--- src/rtl/hazard_pkg.sv ---
// hazard_pkg: shared types and helpers for the hazard/forwarding scoreboard.
//   stage_rec_t : one in-flight instruction record held per pipeline stage
//   FWD_RF      : forwarding select value meaning "use the register-file value"
//   produces()  : true when a record will write a given (non-x0) register
// Register-address fields are stored at RA_MAX_W bits so one struct type
// serves every RA_W the top is built with (RA_W must be <= RA_MAX_W).
package hazard_pkg;

  localparam int RA_MAX_W = 8;
  localparam int FWD_RF   = 0;

  typedef struct packed {
    logic                valid;
    logic [RA_MAX_W-1:0] rd;
    logic                reg_write;
    logic                mem_read;
    logic [RA_MAX_W-1:0] rs1;
    logic [RA_MAX_W-1:0] rs2;
    logic                use_rs1;
    logic                use_rs2;
  } stage_rec_t;

  // x0 is hard-wired to zero, so nothing ever produces it.
  function automatic logic produces(stage_rec_t rec, logic [RA_MAX_W-1:0] r);
    return rec.valid && rec.reg_write && (rec.rd == r) && (r != '0);
  endfunction

endpackage

--- src/rtl/hazard_scoreboard_fwd_priority_sel.sv ---
// fwd_priority_sel: nearest-producer priority search over stages FIRST..LAST.
//   recs     in  stage records, index 1 = EX ... DEPTH = WB
//   src      in  source register being looked up
//   use_src  in  source is actually read (otherwise no match)
//   sel      out lowest stage index in FIRST..LAST producing src, else FWD_RF
//   sel_load out the selected producer is a load
// The lowest index is the youngest instruction, so it wins over older writers.
module fwd_priority_sel
  import hazard_pkg::*;
#(
  parameter int DEPTH = 3,
  parameter int RA_W  = 5,
  parameter int FIRST = 2,
  parameter int LAST  = DEPTH,
  localparam int SEL_W = $clog2(DEPTH + 1)
) (
  input  stage_rec_t        recs [1:DEPTH],
  input  logic [RA_W-1:0]   src,
  input  logic              use_src,
  output logic [SEL_W-1:0]  sel,
  output logic              sel_load
);

  logic [RA_MAX_W-1:0] src_ext;

  assign src_ext = RA_MAX_W'(src);

  always_comb begin
    sel      = SEL_W'(FWD_RF);
    sel_load = 1'b0;
    // Walk from the oldest stage down so the youngest match is written last.
    for (int k = LAST; k >= FIRST; k--) begin
      if (use_src && produces(recs[k], src_ext)) begin
        sel      = SEL_W'(k);
        sel_load = recs[k].mem_read;
      end
    end
  end

endmodule

--- src/rtl/hazard_scoreboard.sv ---
// hazard_scoreboard: hazard and forwarding controller for the in-order pipeline.
// Tracks every in-flight destination from EX (stage 1) to WB (stage DEPTH) in a
// registered shadow pipeline and derives stall / flush / freeze / forwarding.
//   clk, rst_n                clock, async active-low reset
//   id_*                      instruction currently in ID
//   ex_redirect               taken branch/jump resolved in EX
//   mem_busy                  data memory not ready; whole pipeline freezes
//   pc_en, if_id_en           front-end enables
//   if_id_flush, id_ex_bubble squash IF/ID, insert bubble into ID/EX
//   fwd_a_sel, fwd_b_sel      EX operand source (0 = RF, k = stage k result)
//   stall_cnt, flush_cnt      saturating event counters
// All control outputs are combinational from the current records and ID inputs.
module hazard_scoreboard
  import hazard_pkg::*;
#(
  parameter int DEPTH      = 3,
  parameter int LOAD_READY = 3,
  parameter int RA_W       = 5,
  parameter int CNT_W      = 32,
  parameter int SEL_W      = $clog2(DEPTH + 1)
) (
  input  logic             clk,
  input  logic             rst_n,
  input  logic             id_valid,
  input  logic [RA_W-1:0]  id_rs1,
  input  logic [RA_W-1:0]  id_rs2,
  input  logic             id_use_rs1,
  input  logic             id_use_rs2,
  input  logic [RA_W-1:0]  id_rd,
  input  logic             id_reg_write,
  input  logic             id_mem_read,
  input  logic             ex_redirect,
  input  logic             mem_busy,
  output logic             pc_en,
  output logic             if_id_en,
  output logic             if_id_flush,
  output logic             id_ex_bubble,
  output logic [SEL_W-1:0] fwd_a_sel,
  output logic [SEL_W-1:0] fwd_b_sel,
  output logic [CNT_W-1:0] stall_cnt,
  output logic [CNT_W-1:0] flush_cnt
);

  stage_rec_t recs [1:DEPTH];
  stage_rec_t id_rec;

  logic [SEL_W-1:0] stall_a_sel, stall_b_sel;
  logic             stall_a_load, stall_b_load;
  logic             fwd_a_load, fwd_b_load;
  logic             stall;
  logic             redirect;

  always_comb begin
    id_rec           = '0;
    id_rec.valid     = id_valid;
    id_rec.rd        = RA_MAX_W'(id_rd);
    id_rec.reg_write = id_reg_write;
    id_rec.mem_read  = id_mem_read;
    id_rec.rs1       = RA_MAX_W'(id_rs1);
    id_rec.rs2       = RA_MAX_W'(id_rs2);
    id_rec.use_rs1   = id_use_rs1;
    id_rec.use_rs2   = id_use_rs2;
  end

  // Load-use search: only stages 1..LOAD_READY-2 can hold a load whose data
  // will not yet be available when the ID instruction reaches EX. A younger
  // non-load producer in that window wins the priority and shadows the load.
  fwd_priority_sel #(
    .DEPTH(DEPTH), .RA_W(RA_W), .FIRST(1), .LAST(LOAD_READY - 2)
  ) u_stall_a (
    .recs(recs), .src(id_rs1), .use_src(id_valid & id_use_rs1),
    .sel(stall_a_sel), .sel_load(stall_a_load)
  );

  fwd_priority_sel #(
    .DEPTH(DEPTH), .RA_W(RA_W), .FIRST(1), .LAST(LOAD_READY - 2)
  ) u_stall_b (
    .recs(recs), .src(id_rs2), .use_src(id_valid & id_use_rs2),
    .sel(stall_b_sel), .sel_load(stall_b_load)
  );

  // EX-operand forwarding for the instruction sitting in stage 1.
  fwd_priority_sel #(
    .DEPTH(DEPTH), .RA_W(RA_W), .FIRST(2), .LAST(DEPTH)
  ) u_fwd_a (
    .recs(recs), .src(recs[1].rs1[RA_W-1:0]),
    .use_src(recs[1].valid & recs[1].use_rs1),
    .sel(fwd_a_sel), .sel_load(fwd_a_load)
  );

  fwd_priority_sel #(
    .DEPTH(DEPTH), .RA_W(RA_W), .FIRST(2), .LAST(DEPTH)
  ) u_fwd_b (
    .recs(recs), .src(recs[1].rs2[RA_W-1:0]),
    .use_src(recs[1].valid & recs[1].use_rs2),
    .sel(fwd_b_sel), .sel_load(fwd_b_load)
  );

  assign stall    = stall_a_load | stall_b_load;
  assign redirect = ex_redirect & ~mem_busy;

  // Redirect beats stall: the PC must load the branch target even if the
  // (wrong-path) ID instruction had a load-use hazard.
  assign pc_en        = ~mem_busy & (~stall | redirect);
  assign if_id_en     = pc_en;
  assign if_id_flush  = redirect;
  assign id_ex_bubble = (stall | redirect) & ~mem_busy;

  // Shadow pipeline: shifts one stage per cycle, frozen by mem_busy.
  always_ff @(posedge clk or negedge rst_n) begin
    if (!rst_n) begin
      for (int k = 1; k <= DEPTH; k++) begin
        recs[k] <= '0;
      end
    end else if (!mem_busy) begin
      recs[1] <= id_ex_bubble ? '0 : id_rec;
      for (int k = 2; k <= DEPTH; k++) begin
        recs[k] <= recs[k-1];
      end
    end
  end

  always_ff @(posedge clk or negedge rst_n) begin
    if (!rst_n) begin
      stall_cnt <= '0;
      flush_cnt <= '0;
    end else begin
      if (stall && !redirect && !mem_busy && (stall_cnt != '1)) begin
        stall_cnt <= stall_cnt + 1'b1;
      end
      if (redirect && (flush_cnt != '1)) begin
        flush_cnt <= flush_cnt + 1'b1;
      end
    end
  end

endmodule

--- config.mk ---
export PLATFORM = ihp-sg13g2
export DESIGN_NAME = hazard_scoreboard
export DESIGN_NICKNAME = d
export VERILOG_FILES = /design/src/rtl/hazard_pkg.sv /design/src/rtl/hazard_scoreboard_fwd_priority_sel.sv /design/src/rtl/hazard_scoreboard.sv
export SDC_FILE = /design/constraint.sdc
export NUM_CORES = 1
export LEC_CHECK = 0
export BUFFER_PORTS_ARGS = -buffer_cell sg13g2_buf_4
export CORE_MARGIN = 24
export CORE_UTILIZATION = 55
export DETAILED_ROUTE_END_ITERATION = 8
export MAX_ROUTING_LAYER = Metal4
export PLACE_DENSITY = 0.79
export SLEW_MARGIN = 0
export SYNTH_ARGS = -nofsm -noshare
export SYNTH_HDL_FRONTEND = slang
export SYNTH_SLANG_ARGS = --single-unit
--- constraint.sdc ---
create_clock -name clk -period 2.15 [get_ports clk]
set_input_delay 0.5375 -clock clk [delete_from_list [all_inputs] [get_ports clk]]
set_output_delay 0.5375 -clock clk [all_outputs]
set_load 0.1 [all_outputs]
==> results.txt, run 1 <==
----------------------------------------------------
[Outcome]
  Violated checks ... max-fanout violations
  Result of the run ... complete, but fails checks

[Drt]
  Antenna-violating nets left ... 0
  Number of iterations in the first detailed-routing pass ... 4
  Number of vias after detailed routing ... approximately 3,600
  Starting DRC count in detailed routing ... about 150
  Wire length reported by the detailed router ... 16.65 mm
  Via-per-instance ratio ... 6.146
  WL/cell ... around 28 um
  # DRC ... 0

[Clocking]
  TritonCTS Buffers ... 17
  Worst-skew pair later-pin latency ... between 300 and 400 ps
  Post-CTS setup repair buffer count ... 0
  Root Buffer ... buf_4
  Cts repair resizes ... 0
  Clock tree from TritonCTS ... built
  Clk buf depth ... 2
  Number of H-tree levels ... 4
  Clk slew on worst S/H paths ... 40 ps
  CTS Sinks ... slightly below 100
  Number of hold buffers added after cts ... 0

[STA]
  Unrepaired setup endpoints after global routing ... no
  Final Max Tran Viols ... 0
  Final cycle utilization of the critical path ... between 90% and 100%
  Maximum clock frequency ... just under 500 MHz
  Hold Vio Cnt, Final ... 0
  Post-layout min period ... between 2000 and 2500 ps
  Smallest setup slack after layout ... ~110 ps
  Worst Skew ... roughly 3.5 ps
  Max-fanout violation count ... 1
  Final hold slack ... ~300 ps
  Worst-margin pin slew ... 308.4 ps
  Total negative slack for setup checks ... 0 ps
  Max_slew headroom ... slightly below 90%
  Setup-failing EPs final ... 0

[Synth]
  Largest family of logic cells by synthesized area ... simple AND/OR/NAND/NOR gates
  Average cell area after synthesis ... just under 20 um^2
  Synthesis Warnings ... 1
  Post-synthesis share of cell area spent on xor and xnor gates ... between 10% and 20%
  Library cells used by synthesis ... 29
  Synth Cell Area ... roughly 8800 um^2
  Synthesized instance count ... roughly 450
  Cell taking the most area after synthesis ... dfrbpq_1
  Compound-Gate Fraction of Synth Area ... between 4 and 5%
  Commonest cells post-synth ... dfrbpq_1 (98), xnor2_1 (65), and2_1 (36)
  Prevailing post-synth register cell ... dfrbpq_1
  Synth top area cells ... dfrbpq_1 (55%), xnor2_1 (11%), and2_1 (3.7%), nand4_1 (3.6%), xor2_1 (3.3%)
  FF+latch count, synth ... 98
  Area fraction of the dominant cell type after synthesis ... around 55%
  Count leader, synth ... dfrbpq_1
  Portion of netlist area occupied by mux cells ... between 2 and 3%
  Simple-gate share of the synthesized area ... between 20% and 30%
  Seq/Total Area, Yosys ... between 50% and 60%
  Syn Nets ... about 480

[Place]
  Post-Place Worst Slack ... 138.4 ps
  Total placed cells including tap cells ... 560
  Final GP Congestion ... approximately 0.65
  Placed wire-length estimate after detailed placement ... ~13 mm
  Placement Cell Area ... roughly 10,000 um^2
  Port Buf Inserts ... 95

[GRT]
  First-pass GRT wire length ... around 26 mm
  Congestion Overflow GR ... 0
  Antenna violations before repair ... 0
  Global routing usage summed across all routing layers ... around a tenth
  Via count of the first global-routing pass ... roughly 3,800
  Largest net degree at the start of global routing ... 17

[Layout]
  Fraction of final layout cells sized beyond drive strength 1 ... between 10% and 20%
  Area grow syn2layout ... 21.52%
  Utilization after layout ... 69.97%
  Final standard cell count with taps included and fillers excluded ... slightly below 600
  Layout Nets ... between 600 and 700
  Fill cell instance count of the final layout ... between 600 and 700
  Design Area, Final ... 10,690 um^2
  Inserted Diodes ... 0

[Run]
  Number of max-cap violations ... 0

[Floorplanning]
  Die X ... approximately 170 um
  Initial Utilization ... ~58%
  Area of the die ... slightly above 30,000 um^2
  Row Count ... 32
  Std-Cell Core Area ... 15,270 um^2
  Number of well taps ... 0
  Die extent in y ... 174.4 um
  Boundary pin count ... between 90 and 100

[Setup path]
  CP max FO ... 5
  Reg-to-reg critical path endpoint ... recs[64]$_DFFE_PN0N_
  Arrival @ worst endpoint ... approximately 1500 ps
  Number of cell instances on the worst register-to-register path ... 8
  Startpoint of the worst register-to-register path ... recs[80]$_DFFE_PN0N_
  Worst reg2reg setup slack ... 400 ps
  Required time of the critical path ... between 1500 and 2000 ps
  Class of the most critical setup path ... reg2out
  Endpoint class of the critical path ... output pin
  Startpoint kind of the worst setup timing path ... flop

[Worst hold path]
  End point of the worst hold path ... stall_cnt[11]$_DFFE_PN0P_
  HP Class ... reg2reg
  Beginning of the worst hold path ... stall_cnt[11]$_DFFE_PN0P_
  Hold path cells ... 1

[Power and ir drop]
  P_leak ... between 300 and 400 nW
  Power per Cell Area ... 393.7 nW/um^2
  Peak VDD IR ... 6822 uV
  Total power ... 4.206 mW

----------------------------------------------------
## per-layer routing
metal / GRT usage, % / vias up / routed length [um] / part of all wire, %
Metal2: 19.61 / 1683 / 9431 / 57
Metal4: 0.2317 / 0 / 314 / 1.9
Metal1: - / 1899 / - / -
Metal5: - / - / 0 / 0
Metal3: 10.88 / 50 / 6901 / 41
## sequential cells by signal, indices dropped and copies added (netlist names)
signal,count
stall_cnt,32
recs,34
flush_cnt,32
## final cells by class
class / count / area (um^2) / share of cell area (%)
clock buffers: 17 / 391.9 / 3.668
clock inverters: 14 / 76.20 / 0.7132
inverters: 11 / 59.88 / 0.5604
multi-input cells: 320 / 3714 / 34.76
flip-flops and latches: 98 / 4801 / 44.93
repair buffers: 131 / 1642 / 15.37
## how the worst max path moves through the flow
stage	start	end	slack, ps	cells after the start
after floorplan	id_valid	pc_en	-5	8
after global placement	id_valid	id_ex_bubble	150	8
after detailed placement	id_valid	id_ex_bubble	140	8
after CTS	recs[80]$_DFFE_PN0N_	if_id_en	110	6
after global routing	recs[80]$_DFFE_PN0N_	id_ex_bubble	30	7
final	recs[80]$_DFFE_PN0N_	if_id_en	110	6
## placed cells by master, fill, tap and decap left out
master and n:
nand3_1 30, buf_1 35, a21oi_1 5, nor2b_1 4, and2_1 36, inv_1 25, a22oi_1 2, o21ai_1 4
nand4_1 29, nor2_2 1, nor3_2 1, xor2_1 20, buf_8 16, xnor2_1 65, buf_4 96, nand2b_1 5
and3_1 8, nor3_1 7, a21o_1 22, and4_1 9, nor4_2 1, nor2_1 10, nand2_1 28, mux2_1 14
a21oi_2 1, or3_2 1, or2_1 2, dfrbpq_1 98, nor4_1 9, buf_2 1, or4_1 3, nand3b_1 3
## logic make-up after synthesis
kind of cell,after synthesis
flops,98
compound gates,34
buf+inv,33
xor+xnor,85
mux,14
simple gates,187
## critical path: stages, from the launching register on
cell and delay, ps:
dfrbpq_1 240, or4_1 240, a21oi_1 150, nor4_1 90, a21o_1 160, a21oi_2 100, buf_4 190
## power breakdown
group	internal, mW	total, mW	switching [mW]
logic	0.175	0.476	0.300
clock network	0.581	1.04	0.456
registers	2.60	2.69	0.0956
total	3.35	4.21	0.852
Note: power is estimated with default switching activity, not from simulation.
==> run 2: changes to the inputs <==
clock period = 2.5 ns   (was 2.15 ns; I/O delays follow)
==> run 2 against run 1 <==
Effect of this change:
- the run still ends with max-fanout violations unresolved
- count of clock-buffer cells in the layout unchanged
- combinational power down 15%
- largest power group unchanged
- die area unchanged
- worst setup slack improved by 150 ps
- routed wire length fell by 2.2%
- first-iteration DRC count up 5.2%
- cell count decreased by 0.68%
- via count down 0.14%
- hold slack got worse by 5.0 ps
- clock skew grew 0.66 ps
- critical endpoint is now id_ex_bubble
- sequential power down 14%
- register-to-register slack improved by 390 ps
==> results.txt, run 2 (synthesis gave the netlist of run 1 again) <==
----------------------------------------------------
[Setup path]
  Class of the most critical setup path ... in2out (was reg2out)
  Endpoint class of the critical path ... output pin (unchanged)
  CP max FO ... 7 (was 5)
  Reg-to-reg critical path endpoint ... flush_cnt[29]$_DFFE_PN0P_ (was recs[64]$_DFFE_PN0N_)
  Worst Setup SP ... id_valid (was recs[80]$_DFFE_PN0N_)
  Required time of the critical path ... 1880 ps (was 1610 ps)
  Startpoint kind of the worst setup timing path ... primary input (was flop)
  Startpoint of the worst register-to-register path ... flush_cnt[0]$_DFFE_PN0P_ (was recs[80]$_DFFE_PN0N_)
  Worst reg2reg setup slack ... 790 ps (was 400 ps)
  Critical Path End ... id_ex_bubble (was if_id_en)
  Arrival @ worst endpoint ... 1610 ps (was 1500 ps)
  Number of cell instances on the worst register-to-register path ... 6 (was 8)

[Place]
  Placed wire-length estimate after detailed placement ... 13.10 mm (was 13.22 mm)
  Placement Cell Area ... 10,190 um^2 (was 10,220 um^2)
  Post-Place Worst Slack ... 234.9 ps (was 138.4 ps)
  Port Buf Inserts ... 95 (unchanged)
  Total placed cells including tap cells ... 556 (was 560)
  Final GP Congestion ... 0.6561 (was 0.6490)

[Clocking]
  Clk slew on worst S/H paths ... 40 ps (about the same)
  Cts repair resizes ... 0 (unchanged)
  Number of H-tree levels ... 4 (unchanged)
  Root Buffer ... buf_4 (unchanged)
  Number of hold buffers added after cts ... 0 (unchanged)
  Clock tree from TritonCTS ... built (unchanged)
  Clk buf depth ... 2 (unchanged)
  CTS Sinks ... 98 (unchanged)
  Worst-skew pair later-pin latency ... 340 ps (was 330 ps)
  Post-CTS setup repair buffer count ... 0 (unchanged)
  TritonCTS Buffers ... 17 (unchanged)

[Layout]
  Area grow syn2layout ... 21.25% (was 21.52%)
  Fraction of final layout cells sized beyond drive strength 1 ... 20.61% (was 19.97%)
  Highest-count cells in the layout ignoring fill and taps ... dfrbpq_1 (98), buf_4 (96), xnor2_1 (65), and2_1 (36), nand3_1 (30) (was dfrbpq_1 (98), buf_4 (96), xnor2_1 (65), and2_1 (36), buf_1 (35))
  Registers with the highest flip-flop counts ... recs x34, flush_cnt x32, stall_cnt x32 (unchanged)
  Largest register FFs ... 34 (unchanged)
  Inserted Diodes ... 0 (unchanged)
  Most common library cell in the layout ignoring fill and taps ... dfrbpq_1 (unchanged)
  Layout Nets ... 599 (was 603)
  Final standard cell count with taps included and fillers excluded ... 587 (was 591)
  Design Area, Final ... 10,660 um^2 (was 10,690 um^2)
  Register ranked first by flip-flop count ... recs (unchanged)

[Drt]
  Via-per-instance ratio ... 6.179 (was 6.146)
  # DRC ... 0 (unchanged)
  Starting DRC count in detailed routing ... 162 (was 154)
  Highest metal layer with signal wires ... Metal4 (unchanged)
  Metal3 WL ... 6.812 mm (was 6.901 mm)
  Antenna-violating nets left ... 0 (unchanged)
  Number of iterations in the first detailed-routing pass ... 4 (unchanged)
  Number of vias after detailed routing ... 3,627 (was 3,632)
  Routed Metal2 length ... 9.231 mm (was 9.431 mm)
  Wire length reported by the detailed router ... 16.28 mm (was 16.65 mm)
  WL/cell ... 27.73 um (was 28.17 um)
  Metal4 wire len ... 233 um (was 314 um)

[STA]
  Final Max Tran Viols ... 0 (unchanged)
  Worst Skew ... 4.132 ps (was 3.468 ps)
  Max-fanout violation count ... 1 (unchanged)
  Worst-margin pin slew ... 386.2 ps (was 308.4 ps)
  Smallest setup slack after layout ... 261.7 ps (was 114.1 ps)
  Total negative slack for setup checks ... 0 ps (unchanged)
  Final cycle utilization of the critical path ... roughly nine tenths
  Max_slew headroom ... 84.60% (was 87.70%)
  Maximum clock frequency ... between 400 and 500 MHz
  Hold Vio Cnt, Final ... 0 (unchanged)
  Setup-failing EPs final ... 0 (unchanged)
  Unrepaired setup endpoints after global routing ... no (unchanged)
  Post-layout min period ... about 2200 ps

[Power and ir drop]
  Power per Cell Area ... 338.9 nW/um^2 (was 393.7 nW/um^2)
  Total power ... 3.613 mW (was 4.206 mW)
  P_leak ... 368.6 nW (was 362.5 nW)
  Peak VDD IR ... 4413 uV (was 6822 uV)

[Floorplanning]
  Area of the die ... 30,430 um^2 (unchanged)
  Initial Utilization ... 57.58% (unchanged)
  Number of well taps ... 0 (unchanged)
  Row Count ... 32 (unchanged)
  Die X ... 174.4 um (unchanged)
  Std-Cell Core Area ... 15,270 um^2 (unchanged)
  Die extent in y ... 174.4 um (unchanged)
  Boundary pin count ... 96 (unchanged)

[Outcome]
  Result of the run ... complete, but fails checks (unchanged)
  Violated checks ... max-fanout violations (unchanged)

[GRT]
  Antenna violations before repair ... 0 (unchanged)
  Global routing usage summed across all routing layers ... 10.13% (was 10.29%)
  Congestion Overflow GR ... 0 (unchanged)
  Largest net degree at the start of global routing ... 17 (unchanged)
  Via count of the first global-routing pass ... 3,909 (was 3,826)
  First-pass GRT wire length ... 25.96 mm (was 26.42 mm)

[Worst hold path]
  HP Class ... reg2reg (unchanged)
  Beginning of the worst hold path ... stall_cnt[27]$_DFFE_PN0P_ (was stall_cnt[11]$_DFFE_PN0P_)

[Run]
  Number of max-cap violations ... 0 (unchanged)

----------------------------------------------------
-- run 2: worst max-delay path, cell delays in order --
cell and delay (ps):
buf_4 70, and4_1 200, nand2_1 70, nor4_1 120
a21o_1 230, nor2_1 70, nor2_2 50, buf_4 170
-- run 2: worst min-delay path by stage --
| stage | to | slack, ps | depth (start not counted) |
|---|---|---|---|
| floorplan | recs[19]$_DFFE_PN0N_ | 300 | 1 |
| global placement | flush_cnt[20]$_DFFE_PN0P_ | 280 | 1 |
| detailed placement | stall_cnt[27]$_DFFE_PN0P_ | 290 | 1 |
| CTS | stall_cnt[11]$_DFFE_PN0P_ | 300 | 1 |
| global route | stall_cnt[27]$_DFFE_PN0P_ | 300 | 1 |
| finish | stall_cnt[27]$_DFFE_PN0P_ | 290 | 1 |
-- run 2: cell type report --
type / count / area [um^2]
Clock inverter: 14 / 76.20
Multi-Input combinational cell: 320 / 3714
Fill cell: 680 / 4609
Clock buffer: 17 / 391.9
Inverter: 11 / 59.88
Timing Repair Buffer: 127 / 1618
Sequential cell: 98 / 4801
-- run 2: power by group --
part	internal (mW)	switching, mW
clock network	0.500	0.393
logic	0.150	0.253
registers	2.23	0.0817
total	2.88	0.728
-- run 2: metrics by stage --
| step | util (%) | hold WS [ps] |
|---|---|---|
| after floorplan | - | 299.3 |
| after global placement | 66.75 | 284.4 |
| after detailed placement | 66.75 | 288.8 |
| after CTS | 69.82 | 299.9 |
| after global routing | 69.82 | 303.8 |
| final | 69.82 | 294.3 |
-- run 2: routing by layer --
layer / global-route usage (%) / vias up
Metal5: - / -
Metal1: - / 1896
Metal2: 19.35 / 1669
Metal4: 0 / 0
Metal3: 10.83 / 62
==> run 3: changes to the inputs <==
REMOVE_ABC_BUFFERS = 1   (was default)
==> run 3 against run 2 <==
Effect of this change:
- the flow still finishes with violations (max-fanout violations)
- routed wire length is 0.74% lower
- critical path depth stayed put
- count of clock-buffer cells in the layout stayed put
- clock power hardly changed
- flip-flop and latch count unchanged
- maximum frequency fell by 0.86%
- hold slack got worse by 3.2 ps
==> results.txt, run 3 (synthesis gave the netlist of run 1 again) <==
----------------------------------------------------
[GRT]
  First-pass GRT wire length ... 25.87 mm (was 25.96 mm)
  Via count of the first global-routing pass ... 3,781 (was 3,909)
  Global routing usage summed across all routing layers ... 10.20% (was 10.13%)
  Congestion Overflow GR ... 0 (unchanged)
  Largest net degree at the start of global routing ... 17 (unchanged)
  Antenna violations before repair ... 0 (unchanged)

[STA]
  Hold Vio Cnt, Final ... 0 (unchanged)
  Max-fanout violation count ... 1 (unchanged)
  Final Max Tran Viols ... 0 (unchanged)
  Worst Skew ... 6.130 ps (was 4.132 ps)
  Setup-failing EPs final ... 0 (unchanged)
  Smallest setup slack after layout ... 242.3 ps (was 261.7 ps)
  Final hold slack ... 291.1 ps (was 294.3 ps)
  Worst-margin pin slew ... 342.8 ps (was 386.2 ps)
  Post-layout min period ... 2258 ps (was 2238 ps)
  Maximum clock frequency ... 442.9 MHz (was 446.8 MHz)
  Final cycle utilization of the critical path ... 90.31% (was 89.53%)
  Max_slew headroom ... 86.33% (was 84.60%)
  Unrepaired setup endpoints after global routing ... no (unchanged)

[Clocking]
  Clk slew on worst S/H paths ... 40 ps (about the same)
  Post-CTS setup repair buffer count ... 0 (unchanged)
  Clock tree from TritonCTS ... built (unchanged)
  Root Buffer ... buf_4 (unchanged)
  Clk buf depth ... 2 (unchanged)
  TritonCTS Buffers ... 17 (unchanged)
  Number of hold buffers added after cts ... 0 (unchanged)
  Worst-skew pair later-pin latency ... 340 ps (about the same)
  Cts repair resizes ... 0 (unchanged)
  CTS Sinks ... 98 (unchanged)
  Number of H-tree levels ... 4 (unchanged)

[Layout]
  Registers with the highest flip-flop counts ... recs x34, flush_cnt x32, stall_cnt x32 (unchanged)
  Most common library cell in the layout ignoring fill and taps ... dfrbpq_1 (unchanged)
  Utilization after layout ... 69.76% (was 69.82%)
  Layout Nets ... 599 (unchanged)
  Highest-count cells in the layout ignoring fill and taps ... dfrbpq_1 (98), buf_4 (97), xnor2_1 (65), and2_1 (36), buf_1 (31) (was dfrbpq_1 (98), buf_4 (96), xnor2_1 (65), and2_1 (36), nand3_1 (30))
  Inserted Diodes ... 0 (unchanged)
  Fraction of final layout cells sized beyond drive strength 1 ... 19.76% (was 20.61%)
  Largest register FFs ... 34 (unchanged)
  Register ranked first by flip-flop count ... recs (unchanged)
  Design Area, Final ... 10,650 um^2 (was 10,660 um^2)
  Area grow syn2layout ... 21.15% (was 21.25%)

[Power and ir drop]
  Power per Cell Area ... 339.6 nW/um^2 (was 338.9 nW/um^2)
  Net load switching power ... 0.7324 mW (was 0.7278 mW)
  P_leak ... 366.7 nW (was 368.6 nW)
  Proportion of power drawn by combinational gates ... 11.2% (about the same)
  Net switching share of the total power ... 20.25% (was 20.15%)
  Part of the power in the clock network ... 24.7% (about the same)
  Share of total power in sequential cells ... 64.2% (was 64.1%)
  Internal Dissipation ... 2.884 mW (was 2.885 mW)
  Peak VDD IR ... 9421 uV (was 4413 uV)
  Total power ... 3.617 mW (was 3.613 mW)

[Setup path]
  Required time of the critical path ... 1880 ps (about the same)
  Class of the most critical setup path ... in2out (unchanged)
  Reg-to-reg critical path endpoint ... stall_cnt[6]$_DFFE_PN0P_ (was flush_cnt[29]$_DFFE_PN0P_)
  Startpoint of the worst register-to-register path ... recs[80]$_DFFE_PN0N_ (was flush_cnt[0]$_DFFE_PN0P_)
  Endpoint class of the critical path ... output pin (unchanged)
  Arrival @ worst endpoint ... 1630 ps (was 1610 ps)
  Number of cell instances on the worst register-to-register path ... 7 (was 6)
  CP max FO ... 6 (was 7)
  Startpoint kind of the worst setup timing path ... primary input (unchanged)
  Worst reg2reg setup slack ... 820 ps (was 790 ps)

[Floorplanning]
  Die X ... 174.4 um (unchanged)
  Std-Cell Core Area ... 15,270 um^2 (unchanged)
  Row Count ... 32 (unchanged)
  Number of well taps ... 0 (unchanged)
  Die extent in y ... 174.4 um (unchanged)
  Initial Utilization ... 57.58% (unchanged)
  Boundary pin count ... 96 (unchanged)
  Area of the die ... 30,430 um^2 (unchanged)

[Outcome]
  Result of the run ... complete, but fails checks (unchanged)
  Violated checks ... max-fanout violations (unchanged)

[Drt]
  Starting DRC count in detailed routing ... 181 (was 162)
  Antenna-violating nets left ... 0 (unchanged)
  Number of iterations in the first detailed-routing pass ... 4 (unchanged)
  Number of vias after detailed routing ... 3,565 (was 3,627)
  WL/cell ... 27.52 um (was 27.73 um)
  # DRC ... 0 (unchanged)
  Wire length reported by the detailed router ... 16.16 mm (was 16.28 mm)
  Via-per-instance ratio ... 6.073 (was 6.179)

[Worst hold path]
  Beginning of the worst hold path ... flush_cnt[20]$_DFFE_PN0P_ (was stall_cnt[27]$_DFFE_PN0P_)
  End point of the worst hold path ... flush_cnt[20]$_DFFE_PN0P_ (was stall_cnt[27]$_DFFE_PN0P_)
  HP Class ... reg2reg (unchanged)
  Hold path cells ... 1 (unchanged)

[Place]
  Post-Place Worst Slack ... 241.6 ps (was 234.9 ps)
  Port Buf Inserts ... 95 (unchanged)
  Placement Cell Area ... 10,180 um^2 (was 10,190 um^2)
  Final GP Congestion ... 0.6572 (was 0.6561)
  Placed wire-length estimate after detailed placement ... 12.90 mm (was 13.10 mm)

[Run]
  Number of max-cap violations ... 0 (unchanged)

----------------------------------------------------
run 3: cell count changes in the layout (fill, tap and decap cells not counted):
cell and delta:
a21oi_1 +1, nor2_2 -1, a21oi_2 -1, buf_2 -4
buf_4 +1, nor2_1 +1, buf_1 +3
run 3: per-layer routing:
metal / track usage (%) / wire (um) / up-vias
Metal1: - / - / 1898
Metal4: 0 / 139 / 0
Metal3: 11.05 / 6725 / 34
Metal5: - / 0 / -
Metal2: 19.31 / 9293 / 1633
run 3: worst max path at each step:
stage | startpoint | end | cells past startpoint | slack, ps
after floorplan | id_rs2[0] | if_id_en | 5 | -380
after global placement | id_valid | id_ex_bubble | 8 | 260
after detailed placement | id_valid | id_ex_bubble | 8 | 240
after CTS | id_valid | id_ex_bubble | 8 | 240
after global routing | id_valid | id_ex_bubble | 8 | 150
final | id_valid | id_ex_bubble | 8 | 240
run 3: stage by stage:
| step | std cells | setup TNS [ps] |
|---|---|---|
| finish | 587 | 0 |
| global route | 587 | 0 |
| CTS | 587 | 0 |
| detailed placement | 556 | 0 |
| global placement | 556 | 0 |
| floorplan | 429 | -769.4 |
run 3: power groups by stage:
stage / clock [mW] / sequential, mW / combinational [mW]
after floorplan: 0 / 2.46 / 0.125
after global placement: 0 / 2.34 / 0.400
after detailed placement: 0 / 2.34 / 0.406
after CTS: 0.911 / 2.32 / 0.407
after global routing: 0.981 / 2.33 / 0.428
final: 0.892 / 2.32 / 0.405
run 3: final cells by class:
class | count | area, um^2
Clock buffer | 17 | 391.9
Clock inverter | 14 | 76.20
Fill cell | 683 | 4618
Inverter | 11 | 59.88
Multi-Input combinational cell | 320 | 3705
Sequential cell | 98 | 4801
Timing Repair Buffer | 127 | 1618
run 3: worst max-delay path: stages:
cell and delay (ps):
buf_4 70, and4_1 230, nand2_1 70, nor4_1 120
a21o_1 210, nor2_1 60, nor2_1 70, buf_4 180
